This run uses the IHP SG13G2 PDK with a modified .lib file. The gates' delay, capacitance and power values were changed, so the results differ from those of the original IHP SG13G2. The other PDK files (.lef, .gds, wire RC) are unchanged.

## src/rtl/clock_ctrl.sv

```systemverilog
// clock_ctrl: run/expire controller for an external up/down counter.
//
// A run starts from IDLE on start (without stop). It clears the counter for one cycle and
// then enables it until ctr_count reaches the latched target. It then pulses expired for one
// cycle and either restarts (repeat) or returns to IDLE. Between runs the counter value is held.
//
// Ports:
//   clk, rstb         clock; asynchronous active-low reset
//   start, stop       run request (IDLE only); abort request (any busy state)
//   pause             level; freezes counting while in RUN
//   dir, target,      run configuration, latched on an accepted start
//   repeat_en
//   ctr_count         current counter value
//   ctr_done          counter wrap flag
//   ctr_up0_dn1       latched direction to the counter
//   ctr_clear         counter clear command
//   ctr_enable        counter enable command
//   busy              high in any state other than IDLE
//   expired           one-cycle expiry pulse
//   expire_cnt        saturating count of expiries since the last start
//   wrapped           sticky, set when the counter wraps during RUN
//   state_o           IDLE=0, CLEAR=1, RUN=2, EXPIRE=3
module clock_ctrl #(
  parameter int unsigned CNT_W = 8
) (
  input  logic             clk,
  input  logic             rstb,
  input  logic             start,
  input  logic             stop,
  input  logic             pause,
  input  logic             dir,
  input  logic [CNT_W-1:0] target,
  input  logic             repeat_en,
  input  logic [CNT_W-1:0] ctr_count,
  input  logic             ctr_done,
  output logic             ctr_up0_dn1,
  output logic             ctr_clear,
  output logic             ctr_enable,
  output logic             busy,
  output logic             expired,
  output logic [7:0]       expire_cnt,
  output logic             wrapped,
  output logic [1:0]       state_o
);

  typedef enum logic [1:0] {
    StIdle   = 2'd0,
    StClear  = 2'd1,
    StRun    = 2'd2,
    StExpire = 2'd3
  } state_e;

  state_e           state_q, state_d;
  logic             dir_q, dir_d;
  logic [CNT_W-1:0] target_q, target_d;
  logic             repeat_q, repeat_d;
  logic [7:0]       expire_cnt_q, expire_cnt_d;
  logic             wrapped_q, wrapped_d;
  logic             hit;

  assign hit = (ctr_count == target_q);

  always_ff @(posedge clk or negedge rstb) begin
    if (!rstb) begin
      state_q      <= StIdle;
      dir_q        <= 1'b0;
      target_q     <= '0;
      repeat_q     <= 1'b0;
      expire_cnt_q <= 8'd0;
      wrapped_q    <= 1'b0;
    end else begin
      state_q      <= state_d;
      dir_q        <= dir_d;
      target_q     <= target_d;
      repeat_q     <= repeat_d;
      expire_cnt_q <= expire_cnt_d;
      wrapped_q    <= wrapped_d;
    end
  end

  always_comb begin
    state_d      = state_q;
    dir_d        = dir_q;
    target_d     = target_q;
    repeat_d     = repeat_q;
    expire_cnt_d = expire_cnt_q;
    wrapped_d    = wrapped_q;
    ctr_clear    = 1'b0;
    ctr_enable   = 1'b0;
    expired      = 1'b0;
    unique case (state_q)
      StIdle: begin
        // start together with stop is treated as no request
        if (start && !stop) begin
          dir_d        = dir;
          target_d     = target;
          repeat_d     = repeat_en;
          expire_cnt_d = 8'd0;
          wrapped_d    = 1'b0;
          state_d      = StClear;
        end
      end
      StClear: begin
        if (stop) begin
          state_d = StIdle;
        end else begin
          // clear has priority inside the counter; enable lets it take the clear this edge
          ctr_clear  = 1'b1;
          ctr_enable = 1'b1;
          state_d    = StRun;
        end
      end
      StRun: begin
        if (ctr_done) wrapped_d = 1'b1;
        if (stop) begin
          state_d = StIdle;
        end else begin
          // Mealy enable: drop it in the same cycle the target is reached so no overshoot
          ctr_enable = !hit && !pause;
          if (hit) state_d = StExpire;
        end
      end
      StExpire: begin
        if (stop) begin
          state_d = StIdle;
        end else begin
          expired = 1'b1;
          if (expire_cnt_q != 8'hFF) expire_cnt_d = expire_cnt_q + 8'd1;
          state_d = repeat_q ? StClear : StIdle;
        end
      end
      default: state_d = StIdle;
    endcase
  end

  assign ctr_up0_dn1 = dir_q;
  assign busy        = (state_q != StIdle);
  assign expire_cnt  = expire_cnt_q;
  assign wrapped     = wrapped_q;
  assign state_o     = state_q;

endmodule

```

## config.mk

```make
export PLATFORM = ihp-sg13g2
export DESIGN_NAME = clock_ctrl
export DESIGN_NICKNAME = d
export VERILOG_FILES = /design/src/rtl/clock_ctrl.sv
export SDC_FILE = /design/constraint.sdc
export NUM_CORES = 1
export LEC_CHECK = 0
export ABC_AREA = 1
export ABC_CLOCK_PERIOD_IN_PS = 1000
export BUFFER_PORTS_ARGS = -buffer_cell sg13g2_buf_2
export CORE_MARGIN = 35
export CORE_UTILIZATION = 51
export DETAILED_ROUTE_END_ITERATION = 10
export HOLD_SLACK_MARGIN = 0.02
export LIB_FILES = /design/modified/sg13g2_stdcell_typ_1p20V_25C.lib
export PLACE_DENSITY = 0.8
export SYNTH_ARGS = -nofsm -noshare
export SYNTH_HDL_FRONTEND = slang
export SYNTH_SLANG_ARGS = --single-unit
```

## constraint.sdc

```tcl
create_clock -name clk -period 1 [get_ports clk]
set_input_delay 0.05 -clock clk [delete_from_list [all_inputs] [get_ports clk]]
set_output_delay 0.05 -clock clk [all_outputs]
set_load 0.02 [all_outputs]
```

## ihp-sg13g2_excerpts/config.mk

```make
# From ihp-sg13g2/config.mk (excerpt)
# The design's config.mk overrides what is set with ?=.
export DONT_USE_CELLS += \
sg13g2_lgcp_1 \
sg13g2_sighold \
sg13g2_slgcp_1 \
sg13g2_dfrbp_2
export IO_PLACER_V ?= Metal2
export IO_PLACER_H ?= Metal3
export CORE_MARGIN ?= 17.5
export PLACE_DENSITY ?= 0.65
export MIN_ROUTING_LAYER    ?= Metal2
export MAX_ROUTING_LAYER    ?= Metal5
```

## ihp-sg13g2_excerpts/tech.lef

```lef
# From ihp-sg13g2/lef/sg13g2_tech.lef (excerpt)
LAYER Metal1
  TYPE ROUTING ;
  DIRECTION HORIZONTAL ;
  PITCH 0.42 ;
  WIDTH 0.16 ;
END Metal1
LAYER Metal2
  TYPE ROUTING ;
  DIRECTION VERTICAL ;
  PITCH 0.48 ;
  WIDTH 0.20 ;
END Metal2
LAYER Metal3
  TYPE ROUTING ;
  DIRECTION HORIZONTAL ;
  PITCH 0.42 ;
  WIDTH 0.20 ;
END Metal3
LAYER Metal4
  TYPE ROUTING ;
  DIRECTION VERTICAL ;
  PITCH 0.48 ;
  WIDTH 0.20 ;
END Metal4
LAYER Metal5
  TYPE ROUTING ;
  DIRECTION HORIZONTAL ;
  PITCH 0.42 ;
  WIDTH 0.20 ;
END Metal5
# From ihp-sg13g2/lef/sg13g2_stdcell.lef (excerpt)
SITE CoreSite
  CLASS CORE ;
  SIZE 0.48 BY 3.78 ;
END CoreSite
```

## ihp-sg13g2_excerpts/setRC.tcl

```tcl
# From ihp-sg13g2/setRC.tcl (excerpt)
# kohm/um and pF/um, for estimates until the routed wires are extracted.
set_layer_rc -layer Metal2 -resistance 2.53519E-03 -capacitance 1.69121E-04
set_layer_rc -layer Metal3 -resistance 1.54329E-03 -capacitance 1.82832E-04
set_layer_rc -layer Metal4 -resistance 6.31424E-04 -capacitance 1.66454E-04
set_layer_rc -layer Metal5 -resistance 6.84051E-04 -capacitance 8.57431E-05
set_wire_rc -signal -resistance 2.07259E-03 -capacitance 1.73072E-04
set_wire_rc -clock -resistance 2.48603E-03 -capacitance 1.44812E-04
```

## ihp-sg13g2_excerpts/modified/cells.lib

```liberty
/* modified .lib: these are not the original PDK's values */
/* Excerpt of the modified library that the flow read. Cells: for some kinds of gate, the type with
   the most total area after synthesis (run 1). It also covers part of the worst setup path after
   layout (run 1). Some of that path's arcs have their delay table, with only the index points near
   the path's slews and loads. The other tables are samples, cut to their first index points. Other
   cells, attributes and tables are omitted. */
/* /design/modified/sg13g2_stdcell_typ_1p20V_25C.lib (modified) */
library (sg13g2_stdcell_typ_1p20V_25C) {
  delay_model : table_lookup;
  capacitive_load_unit (1,pf);
  leakage_power_unit : "1pW";
  time_unit : "1ns";
  voltage_unit : "1V";
  input_threshold_pct_fall : 50;
  input_threshold_pct_rise : 50;
  nom_voltage : 1.2;
  output_threshold_pct_fall : 50;
  output_threshold_pct_rise : 50;
  slew_lower_threshold_pct_fall : 20;
  slew_lower_threshold_pct_rise : 20;
  slew_upper_threshold_pct_fall : 80;
  slew_upper_threshold_pct_rise : 80;
  power_lut_template (POWER_7x7ds1) {
    variable_1 : input_transition_time;
    variable_2 : total_output_net_capacitance;
  }
  lu_table_template (TIMING_DELAY_7x7ds1) {
    variable_1 : input_net_transition;
    variable_2 : total_output_net_capacitance;
  }
  power_lut_template (passive_POWER_7x1ds1) {
    variable_1 : input_transition_time;
  }
  cell (sg13g2_buf_1) {
    area : 7.2576;
    pin (X) {
      direction : "output";
      function : "A";
      timing () {
        related_pin : "A";
        timing_sense : positive_unate;
        timing_type : combinational;
        cell_rise (TIMING_DELAY_7x7ds1) {
          index_1 ("0.0186, 0.0966");
          index_2 ("0.001, 0.0234, 0.039");
          values ( \
            "0.0412517, 0.0957114, 0.13188", \
            "0.0688687, 0.123859, 0.160086" \
          );
        }
      }
    }
    pin (A) {
      direction : "input";
      capacitance : 0.00190125;
      rise_capacitance : 0.00192589;
      fall_capacitance : 0.0018766;
    }
  }
  cell (sg13g2_buf_8) {
    area : 23.5872;
    cell_leakage_power : 789.667;
    pin (X) {
      direction : "output";
      function : "A";
    }
    pin (A) {
      direction : "input";
      capacitance : 0.00719526;
      rise_capacitance : 0.00731543;
      fall_capacitance : 0.00707508;
    }
  }
  cell (sg13g2_dfrbpq_1) {
    area : 48.9888;
    cell_leakage_power : 587.093;
    pin (Q) {
      direction : "output";
      function : "IQ";
    }
    pin (CLK) {
      direction : "input";
      capacitance : 0.00246502;
      rise_capacitance : 0.00264272;
      fall_capacitance : 0.00225769;
      internal_power () {
        rise_power (passive_POWER_7x1ds1) {
          index_1 ("0.0186, 0.0966, 0.174");
          values ( \
            "0.00806416, 0.00778216, 0.00780144" \
          );
        }
      }
    }
    pin (D) {
      direction : "input";
      capacitance : 0.00126346;
      rise_capacitance : 0.00125448;
      fall_capacitance : 0.00127245;
    }
    pin (RESET_B) {
      direction : "input";
      capacitance : 0.00452713;
      rise_capacitance : 0.00453597;
      fall_capacitance : 0.00451976;
    }
    ff (IQ,IQN) {
      clear : "RESET_B'";
      clocked_on : "CLK";
      next_state : "D";
    }
  }
  cell (sg13g2_dfrbpq_2) {
    area : 50.8032;
    pin (Q) {
      direction : "output";
      function : "IQ";
      timing () {
        related_pin : "CLK";
        timing_sense : non_unate;
        timing_type : rising_edge;
        cell_rise (TIMING_DELAY_7x7ds1) {
          index_1 ("0.0186, 0.0966");
          index_2 ("0.001, 0.0468");
          values ( \
            "0.182552, 0.260777", \
            "0.223481, 0.301696" \
          );
        }
      }
    }
    pin (CLK) {
      direction : "input";
      capacitance : 0.00247336;
      rise_capacitance : 0.00265137;
      fall_capacitance : 0.00226568;
    }
    pin (D) {
      direction : "input";
      capacitance : 0.00126672;
      rise_capacitance : 0.00125786;
      fall_capacitance : 0.00127558;
    }
    pin (RESET_B) {
      direction : "input";
      capacitance : 0.00456634;
      rise_capacitance : 0.00457556;
      fall_capacitance : 0.00455866;
    }
    ff (IQ,IQN) {
      clear : "RESET_B'";
      clocked_on : "CLK";
      next_state : "D";
    }
  }
  cell (sg13g2_inv_1) {
    area : 5.4432;
    cell_leakage_power : 49.7725;
    pin (Y) {
      direction : "output";
      function : "!(A)";
      timing () {
        related_pin : "A";
        timing_sense : negative_unate;
        timing_type : combinational;
        cell_rise (TIMING_DELAY_7x7ds1) {
          index_1 ("0.0186, 0.0966");
          index_2 ("0.001, 0.0234, 0.039");
          values ( \
            "0.0240607, 0.0993294, 0.14992", \
            "0.0466051, 0.149033, 0.20164" \
          );
        }
      }
    }
    pin (A) {
      direction : "input";
      capacitance : 0.00344094;
      rise_capacitance : 0.00350304;
      fall_capacitance : 0.00337885;
    }
  }
  cell (sg13g2_mux2_1) {
    area : 18.144;
    cell_leakage_power : 248.802;
    pin (X) {
      direction : "output";
      function : "(!S*A0)+(S*A1)";
      timing () {
        related_pin : "A0";
        timing_sense : positive_unate;
        timing_type : combinational;
        cell_rise (TIMING_DELAY_7x7ds1) {
          index_1 ("0.0186, 0.0966, 0.174");
          index_2 ("0.001, 0.0234");
          values ( \
            "0.0676534, 0.128128", \
            "0.0980647, 0.158824", \
            "0.118759, 0.180283" \
          );
        }
      }
      internal_power () {
        related_pin : "S";
        rise_power (POWER_7x7ds1) {
          index_1 ("0.0186, 0.0966");
          index_2 ("0.001, 0.0234, 0.039");
          values ( \
            "0.0102568, 0.0106868, 0.0107179", \
            "0.0101535, 0.0105618, 0.0106278" \
          );
        }
      }
    }
    pin (A0) {
      direction : "input";
      capacitance : 0.00233566;
      rise_capacitance : 0.00237133;
      fall_capacitance : 0.00229999;
    }
    pin (A1) {
      direction : "input";
      capacitance : 0.00242307;
      rise_capacitance : 0.0024586;
      fall_capacitance : 0.00238755;
    }
    pin (S) {
      direction : "input";
      capacitance : 0.00424226;
      rise_capacitance : 0.00428114;
      fall_capacitance : 0.00420339;
    }
  }
  cell (sg13g2_nand2_1) {
    area : 7.2576;
    cell_leakage_power : 69.8712;
    pin (Y) {
      direction : "output";
      function : "!(A*B)";
      timing () {
        related_pin : "B";
        timing_sense : negative_unate;
        timing_type : combinational;
        cell_rise (TIMING_DELAY_7x7ds1) {
          index_1 ("0.0186, 0.0966, 0.174");
          index_2 ("0.001, 0.0234");
          values ( \
            "0.0169466, 0.0577517", \
            "0.0334314, 0.0854227", \
            "0.0422003, 0.107584" \
          );
        }
      }
      internal_power () {
        related_pin : "B";
        rise_power (POWER_7x7ds1) {
          index_1 ("0.0186, 0.0966, 0.174");
          index_2 ("0.001, 0.0234");
          values ( \
            "0.00191815, 0.00206323", \
            "0.00176814, 0.00192937", \
            "0.00188254, 0.00186873" \
          );
        }
      }
    }
    pin (A) {
      direction : "input";
      capacitance : 0.00265506;
      rise_capacitance : 0.00269343;
      fall_capacitance : 0.00261668;
    }
    pin (B) {
      direction : "input";
      capacitance : 0.00273987;
      rise_capacitance : 0.00284835;
      fall_capacitance : 0.00263138;
    }
  }
  cell (sg13g2_nor2_2) {
    area : 10.8864;
    cell_leakage_power : 104.492;
    pin (Y) {
      direction : "output";
      function : "!(A+B)";
      timing () {
        related_pin : "A";
        timing_sense : negative_unate;
        timing_type : combinational;
        cell_rise (TIMING_DELAY_7x7ds1) {
          index_1 ("0.0966, 0.174");
          index_2 ("0.001, 0.0234, 0.039");
          values ( \
            "0.0621008, 0.135529, 0.18122", \
            "0.0738445, 0.159123, 0.207479" \
          );
        }
      }
    }
    pin (A) {
      direction : "input";
      capacitance : 0.00702202;
      rise_capacitance : 0.0069667;
      fall_capacitance : 0.00707734;
    }
    pin (B) {
      direction : "input";
      capacitance : 0.00678123;
      rise_capacitance : 0.00695886;
      fall_capacitance : 0.00660359;
    }
  }
  cell (sg13g2_o21ai_1) {
    area : 9.072;
    cell_leakage_power : 154.501;
    pin (Y) {
      direction : "output";
      function : "!((A1+A2)*B1)";
      timing () {
        related_pin : "A1";
        timing_sense : negative_unate;
        timing_type : combinational;
        cell_rise (TIMING_DELAY_7x7ds1) {
          index_1 ("0.0186, 0.0966, 0.174");
          index_2 ("0.001, 0.0234");
          values ( \
            "0.043447, 0.145358", \
            "0.0619764, 0.166421", \
            "0.0740246, 0.184447" \
          );
        }
      }
    }
    pin (A1) {
      direction : "input";
      capacitance : 0.00343898;
      rise_capacitance : 0.00353346;
      fall_capacitance : 0.0033445;
    }
    pin (A2) {
      direction : "input";
      capacitance : 0.00340741;
      rise_capacitance : 0.00359809;
      fall_capacitance : 0.00321673;
    }
    pin (B1) {
      direction : "input";
      capacitance : 0.00327382;
      rise_capacitance : 0.00336561;
      fall_capacitance : 0.00318203;
    }
  }
  cell (sg13g2_or2_2) {
    area : 10.8864;
    cell_leakage_power : 216.874;
    pin (X) {
      direction : "output";
      function : "(A+B)";
      timing () {
        related_pin : "A";
        timing_sense : positive_unate;
        timing_type : combinational;
        cell_rise (TIMING_DELAY_7x7ds1) {
          index_1 ("0.0186, 0.0966");
          index_2 ("0.001, 0.0468, 0.078");
          values ( \
            "0.0432753, 0.0898216, 0.118197", \
            "0.0702793, 0.117325, 0.145689" \
          );
        }
      }
    }
    pin (A) {
      direction : "input";
      capacitance : 0.00309467;
      rise_capacitance : 0.00307991;
      fall_capacitance : 0.00310945;
    }
    pin (B) {
      direction : "input";
      capacitance : 0.00287737;
      rise_capacitance : 0.0029434;
      fall_capacitance : 0.00281134;
    }
  }
  cell (sg13g2_xnor2_1) {
    area : 14.5152;
    cell_leakage_power : 239.563;
    pin (Y) {
      direction : "output";
      function : "!(A^B)";
      timing () {
        related_pin : "A";
        timing_sense : non_unate;
        timing_type : combinational;
        cell_rise (TIMING_DELAY_7x7ds1) {
          index_1 ("0.0186, 0.0966, 0.174");
          index_2 ("0.001, 0.0234, 0.039");
          values ( \
            "0.0353575, 0.12117, 0.179626", \
            "0.0532596, 0.142079, 0.200771", \
            "0.0643807, 0.160139, 0.219338" \
          );
        }
      }
    }
    pin (A) {
      direction : "input";
      capacitance : 0.00477852;
      rise_capacitance : 0.00480673;
      fall_capacitance : 0.00475031;
    }
    pin (B) {
      direction : "input";
      capacitance : 0.00432506;
      rise_capacitance : 0.00434317;
      fall_capacitance : 0.00430696;
    }
  }
}
```

# results with the modified .lib
-- Word level (Yosys, flattened, before mapping)
Cells that the tools add are included.
- flip-flop bits (word level): 21
- output and inout port bits: 16
- word-level logic and storage cells: 49
- $add $sub $neg: 1
- equality and inequality tests: 10
- mux-type cells: 19
- reduce and logical (&&, ||, !) cells: 13
- operator list (kind ; count):
    $mux 8 ; 3
    $pmux 8 s2 ; 1
    $add 8x1->8 const B ; 1
    $eq 8x8->1 ; 1
    $mux 1 ; 8
    $mux 2 ; 4
    $ne 2x2->1 const B ; 4
    $ne 8x8->1 const B ; 1
    $pmux 2 s4 ; 1
    $reduce_bool 2->1 ; 3
    $eq 2x2->1 const B ; 2
    $pmux 1 s2 ; 2
    $reduce_and 2->1 ; 2
    $reduce_and 4->1 ; 1
    $logic_not 1->1 ; 3
    $ne 3x3->1 const B ; 1
    $reduce_and 3->1 ; 1
    $eq 2x1->1 const B ; 1
    $logic_and 1x1->1 ; 2
    $logic_not 2->1 ; 1

-- Logic depth before layout (Yosys ltp)
Gate-level depths: netlist (run 1).
- depth in word-level cells: 5
- gate-level depth with buffers: 8

-- Worst setup path after synthesis (run 1)
No wires, ideal clock.
- path type: flip-flop to flip-flop
- from: register state_q[1] (netlist: state_o[1])
- to: register dir_q (netlist: ctr_up0_dn1)
- library setup time: 0.131 ns
- arrival time: 0.773 ns
- setup slack: 0.096 ns
- stages on the path, launching flop included: 6
- path buffers: 1
- period minus slack after synthesis: 0.904 ns
- cell sequence: dfrbpq_1 nor2_2 inv_2 nor2_2 buf_8 mux2_1
- word-level cells in the longest chain between the ends: 2
- ends and longest elaborated chain (item ; line ; RTL):
    start: declaration ; 53 ; state_e state_q, state_d;
    start signal: assignment ; 65 ; state_q <= StIdle;
    start signal: assignment ; 72 ; state_q <= state_d;
    $logic_not 2->1 ; 91 ; unique case (state_q)
    $reduce_and 2->1 (no line) ; -- ;
    end signal: assignment ; 73 ; dir_q <= dir_d;
    end: declaration ; 54 ; logic dir_q, dir_d;
No other way between the ends.
A chain may end at the register's enable or synchronous reset.

-- Worst setup path in the final report (run 1)
- from: register expire_cnt_q[3] (netlist: expire_cnt[3])
- to: register expire_cnt_q[3] (netlist: expire_cnt[3])
- word-level cells in the longest chain between the ends: 4
- ends and longest elaborated chain (item ; line ; RTL):
    start: declaration ; 57 ; logic [7:0] expire_cnt_q, expire_cnt_d;
    start signal: assignment ; 76 ; expire_cnt_q <= expire_cnt_d;
    $add 8x1->8 ; 128 ; if (expire_cnt_q != 8'hFF) expire_cnt_d = expire_cnt_q + 8'd1;
    $mux 8 ; 128 ;
    $mux 8 ; 124 ; if (stop) begin
    $pmux 8 s2 ; 91 ;
Several ways; a longest one is shown, not always the timed one. The select of a mux whose other input is x is not followed.

-- Use of the excerpt's cells after synthesis (run 1)
- instances and area (cell type ; count ; area of all instances (µm²)):
    dfrbpq_1 ; 21 ; 1028.8
    nand2_1 ; 25 ; 181.4
    mux2_1 ; 9 ; 163.3
    xnor2_1 ; 6 ; 87.1
    inv_1 ; 12 ; 65.3
    o21ai_1 ; 5 ; 45.4
    nor2_2 ; 3 ; 32.7
    buf_8 ; 1 ; 23.6
    or2_2 ; 2 ; 21.8
    other types (10) ; 45 ; 420.9
    total ; 129 ; 2070.2

-- Slew, load and delay along the final worst setup path (run 1)
With extracted wires. A load is pins plus wire; the timer also models wire resistance, so a delay can differ from the table's value at that load.
- path type: flip-flop to flip-flop
- clock arrival at the launching flip-flop: 0.1575 ns
- arc by arc (cell type ; arc ; transitions ; wire delay to the input (ns) ; input transition (ns) ; fanout ; load (pF) ; arc delay (ns) ; output arrival (ns)):
    dfrbpq_2 ; CLK->Q ; rise->rise ; 0.0000 ; 0.0525 ; 5 ; 0.0184 ; 0.2300 ; 0.3875
    nand4_1 ; D->Y ; rise->fall ; 0.0002 ; 0.0544 ; 2 ; 0.0110 ; 0.1118 ; 0.4995
    nor2_2 ; A->Y ; fall->rise ; 0.0001 ; 0.0977 ; 4 ; 0.0164 ; 0.1128 ; 0.6124
    nand4_1 ; A->Y ; rise->fall ; 0.0002 ; 0.0868 ; 2 ; 0.0104 ; 0.1007 ; 0.7132
    nand2_2 ; A->Y ; fall->rise ; 0.0001 ; 0.0964 ; 3 ; 0.0127 ; 0.0397 ; 0.7530
    buf_1 ; A->X ; rise->rise ; 0.0001 ; 0.0309 ; 7 ; 0.0292 ; 0.1134 ; 0.8665
    nand3_1 ; A->Y ; rise->fall ; 0.0002 ; 0.1034 ; 1 ; 0.0040 ; 0.0583 ; 0.9249
    nand2_1 ; B->Y ; fall->rise ; 0.0000 ; 0.0449 ; 1 ; 0.0037 ; 0.0278 ; 0.9528
- arrival time: 0.9528 ns
- required time: 1.0394 ns
- setup slack: 0.0866 ns

# results with the modified .lib
==> results summary, run 1 <==
In this run the worst setup path begins at expire_cnt[3]. Setup violations remaining at the end of the flow were counted as 0. The most used flip-flop cell after synthesis is sg13g2_dfrbpq_1.

For this run, the number of Yosys warnings is 1. The number of sinks handled by clock tree synthesis came out at 21. The number of iterations in the first detailed-routing pass came out at 4. The via count of the first global-routing pass is 1040.

The flow inserted 0 tap cells. STA classifies the critical path startpoint as a flip-flop. The global-route wire length before repair came out at 7.16 mm.

The detailed router finished its first iteration with 58 violations. The post-synthesis cell count came out at between 100 and 150. The number of stages on the worst setup path came out at 7.

Setup repair after global routing left no endpoint under its margin. The tightest min-delay check is of the primary input to flip-flop type. The maximum number of pins on one net before global-route repair is 9. The run finished with clean final reports. Once detail routing completed, the nets flagged for antenna violations numbered 0.

The capturing element type of the critical path is a flip-flop. The final sum of negative setup slack came out at 0 ns. Counting the buffers created by CTS gives 5.

The total grt overflow came out at 0. Summing all multi-input logic gate instances after layout gives approximately 940 um^2. STA puts the critical path data required time at about 1.0 ns.

The HPWL reported at the end of detailed placement came out at roughly 4.2 mm. The maximum clock rate is between 1000 and 1500 MHz. Global routing used 3.78% of the available tracks across all layers.

The setup skew after layout came out at between 0.003 and 0.004 ns. In this design, the critical path's most frequently occurring cell is sg13g2_nand4_1. The fraction of the cycle the final worst path needs is between 90 and 100%. The routed wire length per instance is roughly 26 um. The largest vdd supply drop is 9310 uV. The power per cell area is 900 mW/mm^2.

TritonCTS built the clock tree. Of the total power, combinational logic draws between 30% and 40%. The endpoint of the most critical setup path is expire_cnt[3]. The switching power is 694 uW. After clock tree synthesis, the clock-pin slew on the worst setup and hold paths is 0.05 ns.

The largest individual stage delay along the critical path comes from the cell sg13g2_dfrbpq_2. The number of nets in the layout came out at 212. After synthesis, the cell types taking the most area are sg13g2_dfrbpq_1 (50%), sg13g2_nand2_1 (8.8%), sg13g2_mux2_1 (7.9%). In the post-synthesis netlist, the cell with the most instances is sg13g2_nand2_1. The clock tree synthesis step divided the H-tree into 2 levels.

Timing analysis after detailed placement gives a worst setup slack of 0.0756 ns. The share of total power in the clock network came out at roughly 14%. The die height is 134 um.

For this block, the routed nets add up to between 4 and 5 mm of wire. The count of cell types in the netlist is 19. The die area is 0.0179 mm^2. The number of buffers and inverters on the critical path is 1. The clock reaches the later pin of the worst-skew pair after 0.16 ns. In this run the critical register-to-register path is launched from expire_cnt[3]. The number of antenna violations at the first check in global routing came out at 0. Across all setup checks in the final design, the least slack found is ~0.087 ns. The number of hold violations in the final report is 0. The sequential-to-total area share from yosys stat is 49.7%. The core area is 0.00383 mm^2.

The worst slew margin relative to its limit is roughly 93%. The total of flip-flops plus latches after synthesis came out at 21. The number of max-slew violations in the final report came to 0. The register area came out at 0.00103 mm^2. The number of antenna diodes is 0. By count the netlist is led by sg13g2_nand2_1 (25), sg13g2_dfrbpq_1 (21), sg13g2_nand3_1 (18), sg13g2_inv_1 (12), sg13g2_nand2b_1 (11). The clock period minus final worst setup slack is 0.913 ns.

The top-area cell type share of the netlist area is 49.7%. The number of top-level design ports is 40. The layout cell share with drive strength beyond 1 is 31.7%. The worst reg2reg path endpoint is expire_cnt[3]. The depth of the worst register-to-register path is 7.

Across the run, the number of max-cap violations was 0. Cell internal power was estimated by the tool at 1640 uW. For flop-to-flop paths, the worst setup slack is between 0.08 and 0.09 ns.

In this run the horizontal extent of the chip is 134 um. The part of the total power dissipated in sequential elements came out at 51.3%. The clock tree root driver cell is sg13g2_buf_2. The critical path in this run is classified as flip-flop to flip-flop. The maximum clock path buffer count is 2. The switching fraction of total power came out at 29.7%. The per-cell via count in the routed design is 5.30. The filler cell count is 194. The worst hold slack is slightly below 0.06 ns.

On the worst path, the slowest cell contributes a delay of 0.23 ns. Buffers placed on the I/O ports in this run total 39. The remaining routing DRC violations came out at 0.

The starting density of the core is between 50% and 60%. The measured slew at the worst slew-check pin is about 0.17 ns. The number of max-fanout violations in the final report was 0.

The data arrival at the endpoint of the critical path came out at 0.95 ns. The post-synthesis net count came out at 153. Walking the worst path, the cells encountered are nand4_1 -> nor2_2 -> nand4_1 -> nand2_2 -> buf_1 -> nand3_1 -> nand2_1.

The maximum fanout count along the critical path is 7. The leakage power summed over all cells is roughly 0.083 uW. The kind of cell with the highest combined delay along the critical path is simple AND/OR/NAND/NOR gates. The area of the mapped netlist came out at between 0.002 and 0.0025 mm^2. From synthesis to final layout, the design area changed by 25.5%. Summed over all instances, the cell type with the most area after synthesis is sg13g2_dfrbpq_1.

The initialized floorplan defines 16 standard-cell rows. The average cell area after synthesis is 16.0 um^2. The vias after detailed routing came out at ~1.0k. The placer's final routability congestion estimate is 0.539.
worst reg2reg max path, stage delays in order (launching register included):
cell and delay (ns):
sg13g2_dfrbpq_2 0.23, sg13g2_nand4_1 0.11, sg13g2_nor2_2 0.11, sg13g2_nand4_1 0.10, sg13g2_nand2_2 0.04, sg13g2_buf_1 0.11
sg13g2_nand3_1 0.06, sg13g2_nand2_1 0.03
worst min path at each step:
stage,slack [ns],end,from,cells after the start
2_1_floorplan,0.13,target_q[4],target[4],2
3_3_place_gp,0.18,target_q[4],target[4],3
3_5_place_dp,0.19,target_q[4],target[4],3
4_1_cts,0.03,wrapped,ctr_done,3
5_1_grt,0.04,ctr_up0_dn1,dir,2
6_report,0.06,ctr_up0_dn1,dir,2
sequential cells by signal, indices dropped and copies added, names as in the netlist:
signal,count
ctr_up0_dn1,1
expire_cnt,8
repeat_q,1
state_o,2
target_q,8
wrapped,1
cell type report:
cell class              count  share of cell area (%)
repair buffers             53                    18.3
flip-flops and latches     21                    39.7
clock buffers               8                    2.79
inverters                  14                    3.07
multi-input cells          93                    36.1
layout by cell type (no fill, tap or decap):
cell / n
sg13g2_dfrbpq_2: 2
sg13g2_nor2b_1: 1
sg13g2_nand2_2: 2
sg13g2_nand2_1: 25
sg13g2_nand4_1: 3
sg13g2_nor2_1: 3
sg13g2_nand2b_1: 11
sg13g2_or2_2: 2
sg13g2_mux2_1: 9
sg13g2_dfrbpq_1: 19
sg13g2_nand3_1: 18
sg13g2_nand2b_2: 1
sg13g2_nand3b_1: 2
sg13g2_buf_1: 11
sg13g2_inv_2: 2
sg13g2_inv_1: 12
sg13g2_o21ai_1: 5
sg13g2_nor3_1: 2
sg13g2_buf_2: 48
sg13g2_nor2_2: 3
sg13g2_dlygate4sd3_1: 2
sg13g2_xnor2_1: 6
through the flow:
step	cells	total power (uW)	area [um^2]	util, %
floorplan	129	1730	2070	-
global route	189	2490	2600	67.8
global placement	178	1980	2480	64.8
CTS	187	2360	2570	67.1
finish	189	2340	2600	67.8
detailed placement	178	2030	2480	64.8
power groups by stage:
| stage | Clock [uW] | Sequential [uW] | Combinational [uW] |
|---|---|---|---|
| 3_5_place_dp | 0 | 1210 | 826 |
| 6_report | 331 | 1200 | 809 |
| 4_1_cts | 340 | 1200 | 821 |
| 5_1_grt | 372 | 1220 | 894 |
| 3_3_place_gp | 0 | 1200 | 778 |
| 2_1_floorplan | 0 | 1250 | 475 |
what timing repair did:
action	in CTS	in global routing
setup buffers	0	1
endpoints found under the setup margin	0	7
gates resized for setup	0	2
hold buffers	1	1
endpoints found under the hold margin	1	1
layer usage:
metal | vias to the layer above | track usage (%) | part of all wire [%] | wire length, um
Metal1 | 558 | - | - | -
Metal2 | 429 | 8.82 | 53 | 2620
Metal3 | 14 | 6.54 | 46 | 2260
Metal4 | 0 | 0 | 1.3 | 62
Metal5 | - | 0 | 0 | 0
kinds of logic (layout without fill, tap and decap cells):
| kind of cell | Yosys count | in the layout | synth area share, % |
|---|---|---|---|
| buffers and inverters | 15 | 75 | 5.00 |
| flip-flops | 21 | 21 | 49.7 |
| XOR/XNOR | 6 | 6 | 4.21 |
| multiplexers | 9 | 9 | 7.89 |
| AND/OR/NAND/NOR | 73 | 73 | 31.0 |
| AO/OA/AOI/OAI | 5 | 5 | 2.19 |
Note: power is estimated with default switching activity, not from simulation.
==> run 2: changes to the inputs <==
--- a/config.mk
+++ b/config.mk
@@ -7,13 +7,14 @@
 export LEC_CHECK = 0
 export ABC_AREA = 1
 export ABC_CLOCK_PERIOD_IN_PS = 1000
-export BUFFER_PORTS_ARGS = -buffer_cell sg13g2_buf_2
-export CORE_MARGIN = 35
-export CORE_UTILIZATION = 51
+export CORE_AREA = 35 35 98 101
 export DETAILED_ROUTE_END_ITERATION = 10
+export DIE_AREA = 0 0 133 136
+export DONT_BUFFER_PORTS = 1
 export HOLD_SLACK_MARGIN = 0.02
 export LIB_FILES = /design/modified/sg13g2_stdcell_typ_1p20V_25C.lib
-export PLACE_DENSITY = 0.8
+export PLACE_DENSITY = 0.71
+export SLEW_MARGIN = 20
 export SYNTH_ARGS = -nofsm -noshare
 export SYNTH_HDL_FRONTEND = slang
 export SYNTH_SLANG_ARGS = --single-unit
# results with the modified .lib
==> run 2 against run 1 <==
  * Final area fell by 5.2%
  * Clock skew barely moved
  * Via count fell by 2.6%
  * Register-to-register slack barely moved
  * Critical path depth did not move
  * Utilization fell by 3.1 points
  * Highest routed layer unchanged
==> results summary, run 2 (synthesis results as in run 1) <==
The number of nets in the layout came out at 191. For this design the top-level I/O count stands at 40. The final cell area excluding filler cells is about 0.0025 mm^2. The leakage power summed over all cells is 0.0878 uW.

The global-route total usage across every layer is 3.65%. The worst slew margin relative to its limit came out at 93.3%. STA classifies the critical path endpoint as a flip-flop. The Metal3 layer wire length in the routed design is 2.22 mm.

The remaining antenna violation count after routing is 0. The number of buffers added on ports is 0. The run finished with clean final reports. The number of max-slew violations in the final report came out at 0. For this block, wires on Metal2 add up to between 2 and 2.5 mm. The width of the chip came out at 133 um. Setup repair after global routing left no endpoint under its margin. The relative area change from synthesis to final layout came out at 18.9%. The worst hold-check path type is primary input to flip-flop. Detailed routing inserted a total of around 980 vias. The core area came out at 0.00380 mm^2. The number of max-fanout violations in the final report came out at 0.

The inserted tap cell count came out at 0. The clock period minus final worst setup slack came out at 0.920 ns. The first detailed-routing pass ran for 4 iterations. STA classifies the critical path startpoint as a flip-flop. The fraction of the cycle the final worst path needs came out at 92.0%. The number of antenna diodes in the final layout is 0.

The clock network latency to the later pin of the worst-skew pair came out at around 0.15 ns. The maximum clock path buffer count came out at 2. The first global-routing pass estimated just over 7 mm of wire. The number of hold violations in the final report is 0.

The number of H-tree branching levels is 2. The per-cell via count in the routed design is 5.80. The library cell used most frequently in the layout, excluding fill and tap cells, is sg13g2_nand2_1. The filler cells instantiated in the layout total 189. The placer's final routability congestion estimate is around 0.53.

The total wire length is 4.74 mm. The tree is rooted in a sg13g2_buf_2. The number of setup buffers added after CTS is 0. The largest vdd supply drop is 7110 uV.

The layout cell share with drive strength beyond 1 is 12.5%. The top cell types in the final layout, fill and taps aside, are sg13g2_nand2_1 (25), sg13g2_dfrbpq_1 (21), sg13g2_buf_1 (19). The routed wire length per instance came out at 28.2 um.

The maximum fanout count along the critical path came out at 6. For this block, the initial DRC count from the detailed router was 28. The maximum clock rate came out at 1090 MHz.

The count of endpoints failing setup in the final report came out at 0. The remaining routing DRC violations is 0. After routing, the total negative slack on setup checks comes to 0 ns. Entering global routing, the biggest net connects 16 pins. The area after detailed placement is 0.00219 mm^2.

The CTS clock-pin slew for the worst setup and hold paths is 0.05 ns. At the pin with the least slew margin, the transition time is ~0.17 ns. The via count of the first global-routing pass is between 1k and 1.5k.

The class of the most critical setup path is flip-flop to flip-flop. Row generation in the floorplan step produced 16 rows. The worst hold slack is 0.0269 ns. For this design the ratio of total power to cell area is approximately 910 mW/mm^2.

After global routing the overflow that remains totals 0. The sum of Metal4 wire segment lengths after detailed routing came out at 74 um. Measured along the y axis, the die boundary spans approximately 140 um. The number of antenna violations at the first check in global routing came out at 0. The HPWL reported at the end of detailed placement came out at approximately 3.8 mm. TritonCTS built the clock tree.

The die area came out at 0.0181 mm^2. For the worst setup path, the data required time is 1.03 ns. Routed signal wires occupy layers up through Metal4. Across the run, the number of max-cap violations was 0.

The initial utilization of the core area, before any placement, comes to 54.4%. The data arrival at the endpoint of the critical path came out at 0.95 ns. Clock tree synthesis inserted a total of 5 buffers.

The number of sinks handled by clock tree synthesis came out at 21. The setup skew after layout came out at 0.00355 ns.
## run 2: changes by cell type in the layout (fill, tap and decap cells not counted), sizes merged
cell	previous run	this run
dlygate4sd3	2	11
buf	59	29
## run 2: metal layers
metal	GRT usage [%]	vias up
Metal5	0	-
Metal1	-	519
Metal3	6.23	17
Metal2	8.62	439
Metal4	0	0
## run 2: path summary, 6_finish.rpt
kind | startpoint | to | slack, ns | depth (start not counted)
worst max register to register | expire_cnt[1] | expire_cnt[7] | 0.08 | 7
max in group asynchronous | rstb | target_q[3] | 0.46 | 2
worst min register to register | expire_cnt[6] | expire_cnt[6] | 0.32 | 2
worst min-delay path | target[3] | target_q[3] | 0.03 | 1
worst max-delay path | expire_cnt[1] | expire_cnt[7] | 0.08 | 7
min in group asynchronous | rstb | target_q[2] | 0.46 | 1
## run 2: per-stage QoR
stage	cells	power, uW	worst slack [ns]	util [%]
floorplan	129	1730	0.0957	-
global placement	147	1880	0.140	57.5
detailed placement	147	1900	0.112	57.5
CTS	165	2260	0.0529	63.7
global route	168	2390	0.00672	64.7
finish	168	2250	0.0804	64.7
## run 2: layout make-up
cell class              instances  area [um^2]  area share, %
repair buffers                 32          336           13.6
multi-input cells              93          945           38.4
inverters                      14         79.8           3.24
clock buffers                   8         72.6           2.95
flip-flops and latches         21         1030           41.8
## run 2: critical path, cell delays in order (launching register included)
cell and delay (ns):
sg13g2_dfrbpq_1 0.25, sg13g2_nand4_1 0.13, sg13g2_nor2_2 0.11, sg13g2_nand4_1 0.10
sg13g2_nand2_2 0.05, sg13g2_buf_1 0.08, sg13g2_nand3_1 0.05, sg13g2_nand2_1 0.03
## run 2: timing repair
action / CTS / global route
setup endpoints to repair: 0 / 2
hold endpoints to repair: 23 / 1
hold buffers: 10 / 1
gates resized for setup: 0 / 2
## run 2: report_power, final
| part | internal (uW) | switching, uW |
|---|---|---|
| sequential | 1100 | 126 |
| combinational | 343 | 360 |
| clock | 155 | 166 |
==> run 3: changes to the inputs <==
--- a/config.mk
+++ b/config.mk
@@ -6,7 +6,7 @@
 export NUM_CORES = 1
 export LEC_CHECK = 0
 export ABC_AREA = 1
-export ABC_CLOCK_PERIOD_IN_PS = 1000
+export ABC_CLOCK_PERIOD_IN_PS = 900
 export CORE_AREA = 35 35 98 101
 export DETAILED_ROUTE_END_ITERATION = 10
 export DIE_AREA = 0 0 133 136
==> constraint.sdc (replaced) <==
create_clock -name clk -period 0.9 [get_ports clk]
set_input_delay 0.045 -clock clk [delete_from_list [all_inputs] [get_ports clk]]
set_output_delay 0.045 -clock clk [all_outputs]
set_load 0.02 [all_outputs]
# results with the modified .lib
==> run 3 against run 2 <==
  * First-iteration DRC count is 21% higher
  * Total power grew 13%
  * Hold slack improved by 0.018 ns
  * Final area up 3.8%
  * Combinational power up 14%
  * Critical endpoint is now expire_cnt[5]
  * Count of clock-buffer cells in the layout unchanged
  * Largest power group unchanged
==> results summary, run 3 (synthesis results as in run 1) <==
The run finished with clean final reports. The switching power is 753 uW. The worst reg2reg path endpoint is expire_cnt[5]. The die height came out at between 100 and 150 um.

The data arrival at the endpoint of the critical path is 0.87 ns. The maximum fanout count along the critical path came out at 6. The setup slack of the worst register-to-register path is 0.07 ns. The remaining antenna violation count after routing came out at 0. At the pin with the least slew margin, the transition time is 0.169 ns. The clock network is responsible for 14.3% of the overall power. Timing would allow up to 1200 MHz. The power per cell area is 995 mW/mm^2.

The number of antenna violations at the first check in global routing came out at 0. The global-route wire length before repair came out at 6.78 mm. Setup repair after global routing left no endpoint under its margin.

In this run, the number of DRC markers left after iteration 0 of detailed routing was 34. The largest individual stage delay along the critical path comes from the cell sg13g2_dfrbpq_1. The initial utilization of the core area, before any placement, comes to 54.4%. The fraction of the cycle the final worst path needs came out at 92.4%. The worst setup path is launched from a flip-flop. The hold path startpoint is stop. In this run the critical register-to-register path is launched from expire_cnt[0]. The number of sinks handled by clock tree synthesis came out at 21. The setup skew after layout came out at 0.00583 ns. In the layout the commonest cells are sg13g2_buf_1 (26), sg13g2_nand2_1 (24), sg13g2_nand3_1 (18), sg13g2_dfrbpq_1 (18), sg13g2_dlygate4sd3_1 (13). The number of buffers added on ports is 0. The vias after detailed routing came out at 953. The worst path required time is 0.93 ns. The inserted tap cell count is 0.

The depth of the worst register-to-register path is 7. The number of buffers and inverters on the critical path is 1. The switching fraction of total power is 29.6%. The number of H-tree branching levels is 2. The filler cell count came out at 193.

The TritonCTS buffer count came out at 5. For this run, design rule violations remaining after detail routing come to 0. The analysis attributes to cell leakage a power of 0.0833 uW. Clock-pin slew was measured on the worst setup and hold paths at 0.05 ns. The worst hold-check path type is primary input to flip-flop. The die covers 0.0181 mm^2. The total wire length came out at about 4.7 mm. The pre-antenna-repair detailed-routing pass consisted of 4 iterations. The final sum of negative setup slack came out at 0 ns. The kind of cell with the highest combined delay on the critical path is simple AND/OR/NAND/NOR gates. Detailed placement finished with a half-perimeter wire length of ~3.7 mm. The most numerous cell type found on the critical path is sg13g2_nand4_1. The number of top-level design ports came out at 40. The largest single stage delay on the critical path is 0.23 ns. The TritonCTS clock tree is done. The most frequent standard cell in the layout excluding fill and tap cells is sg13g2_buf_1. The cell count after placement came out at 151. The total power of the final layout came out at 2540 uW.

In this run the number of cells on the critical path is 7. At the end of routability-driven placement, the weighted congestion stood at 0.549. STA classifies the critical path endpoint as a flip-flop. The part of the total power dissipated in sequential elements is a little over half. The tree is rooted in a sg13g2_buf_2.

The path with the worst hold slack has its endpoint at state_o[1]. The largest vdd supply drop is 8840 uV. The maximum clock path buffer count is 2. Compared with the post-synthesis result, the final layout area differs by 23.5%.

The clock period minus final worst setup slack is 0.832 ns. Headroom to the max-slew limit came out at around 93%. Dividing the detail-routed wire length by the instance count gives 26.3 um.

The number of antenna diodes came out at 0. Cells fill 67.2% of the core in the end. The layout cell share with drive strength beyond 1 came out at 14.7%. The hold path depth came out at 3. The core region is 0.00380 mm^2. The total grt overflow is 0. The number of max-fanout violations in the final report is 0. The width of the chip came out at 133 um. The number of nets in the layout came out at 200. The class of the most critical setup path is flip-flop to flip-flop. The total of max-cap violations is 0. The count of endpoints failing setup in the final report came out at 0. The maximum number of pins on one net before global-route repair is 22.

The share of total power dissipated in combinational logic is 31.6%. The critical path starts at expire_cnt[0]. The via count of the first global-routing pass came out at 1008.

The global-route total usage across every layer came out at 3.55%. The number of hold violations in the final report came out at 0. The number of max-slew violations in the final report is 0. In the routed layout, each cell is associated on average with a via count of 5.38. The internal cell power came out at between 1500 and 2000 uW. The number of placement rows is 16. At the later pin of the worst-skew pair, clock insertion delay measures between 0.15 and 0.2 ns. Traced cell by cell, the critical path runs through nand4_1 -> nor2_2 -> nand4_1 -> nand2_2 -> buf_1 -> nand3_1 -> nand2_1. The number of standard cells in the layout, taps in and fillers out came out at 177.
-- run 3: how the worst max path moves through the flow --
stage	end	slack, ns
after global routing	ctr_enable	0.005
after CTS	expire_cnt[5]	0.02
after floorplan	state_o[1]	0.02
after global placement	expire_cnt[7]	0.06
after detailed placement	expire_cnt[5]	0.05
final	expire_cnt[5]	0.07
-- run 3: final cells by class --
class | instances | area (um^2) | share of cell area, %
inverters | 14 | 81.6 | 3.19
clock buffers | 8 | 72.6 | 2.84
flip-flops and latches | 21 | 1030 | 40.5
multi-input cells | 93 | 949 | 37.1
repair buffers | 41 | 419 | 16.4
-- run 3: worst min-delay path, delay by kind of cell --
kind / cells / cell delay (ns)
AND/OR/NAND/NOR: 2 / 0.06
buffers and inverters: 1 / 0.06
-- run 3: layer usage --
metal   up-vias  wire (um)  GRT usage (%)
Metal5        -          0              0
Metal2      414       2350           7.86
Metal1      531          -              -
Metal3        8       2280           6.47
Metal4        0         36              0
-- run 3: timing repair --
action                                  in CTS  in global routing
setup buffers                                0                  2
hold buffers                                12                  1
gates resized for setup                      1                  5
pin swaps                                    0                  3
endpoints found under the setup margin       1                 10
endpoints found under the hold margin       32                  1
-- run 3: power by group through the flow --
stage | registers (uW) | logic (uW) | clock network (uW)
after detailed placement | 1390 | 741 | 0
after global placement | 1380 | 714 | 0
after floorplan | 1390 | 528 | 0
after global routing | 1400 | 892 | 401
final | 1380 | 803 | 365
after CTS | 1380 | 788 | 371
-- run 3: through the flow --
stage	area (um^2)	setup WS [ns]	hold slack, ns
final	2560	0.0680	0.0445
after global routing	2560	0.00490	0.0331
after global placement	2220	0.0583	0.123
after detailed placement	2220	0.0518	0.130
after floorplan	2070	0.0157	0.122
after CTS	2490	0.0163	0.0239
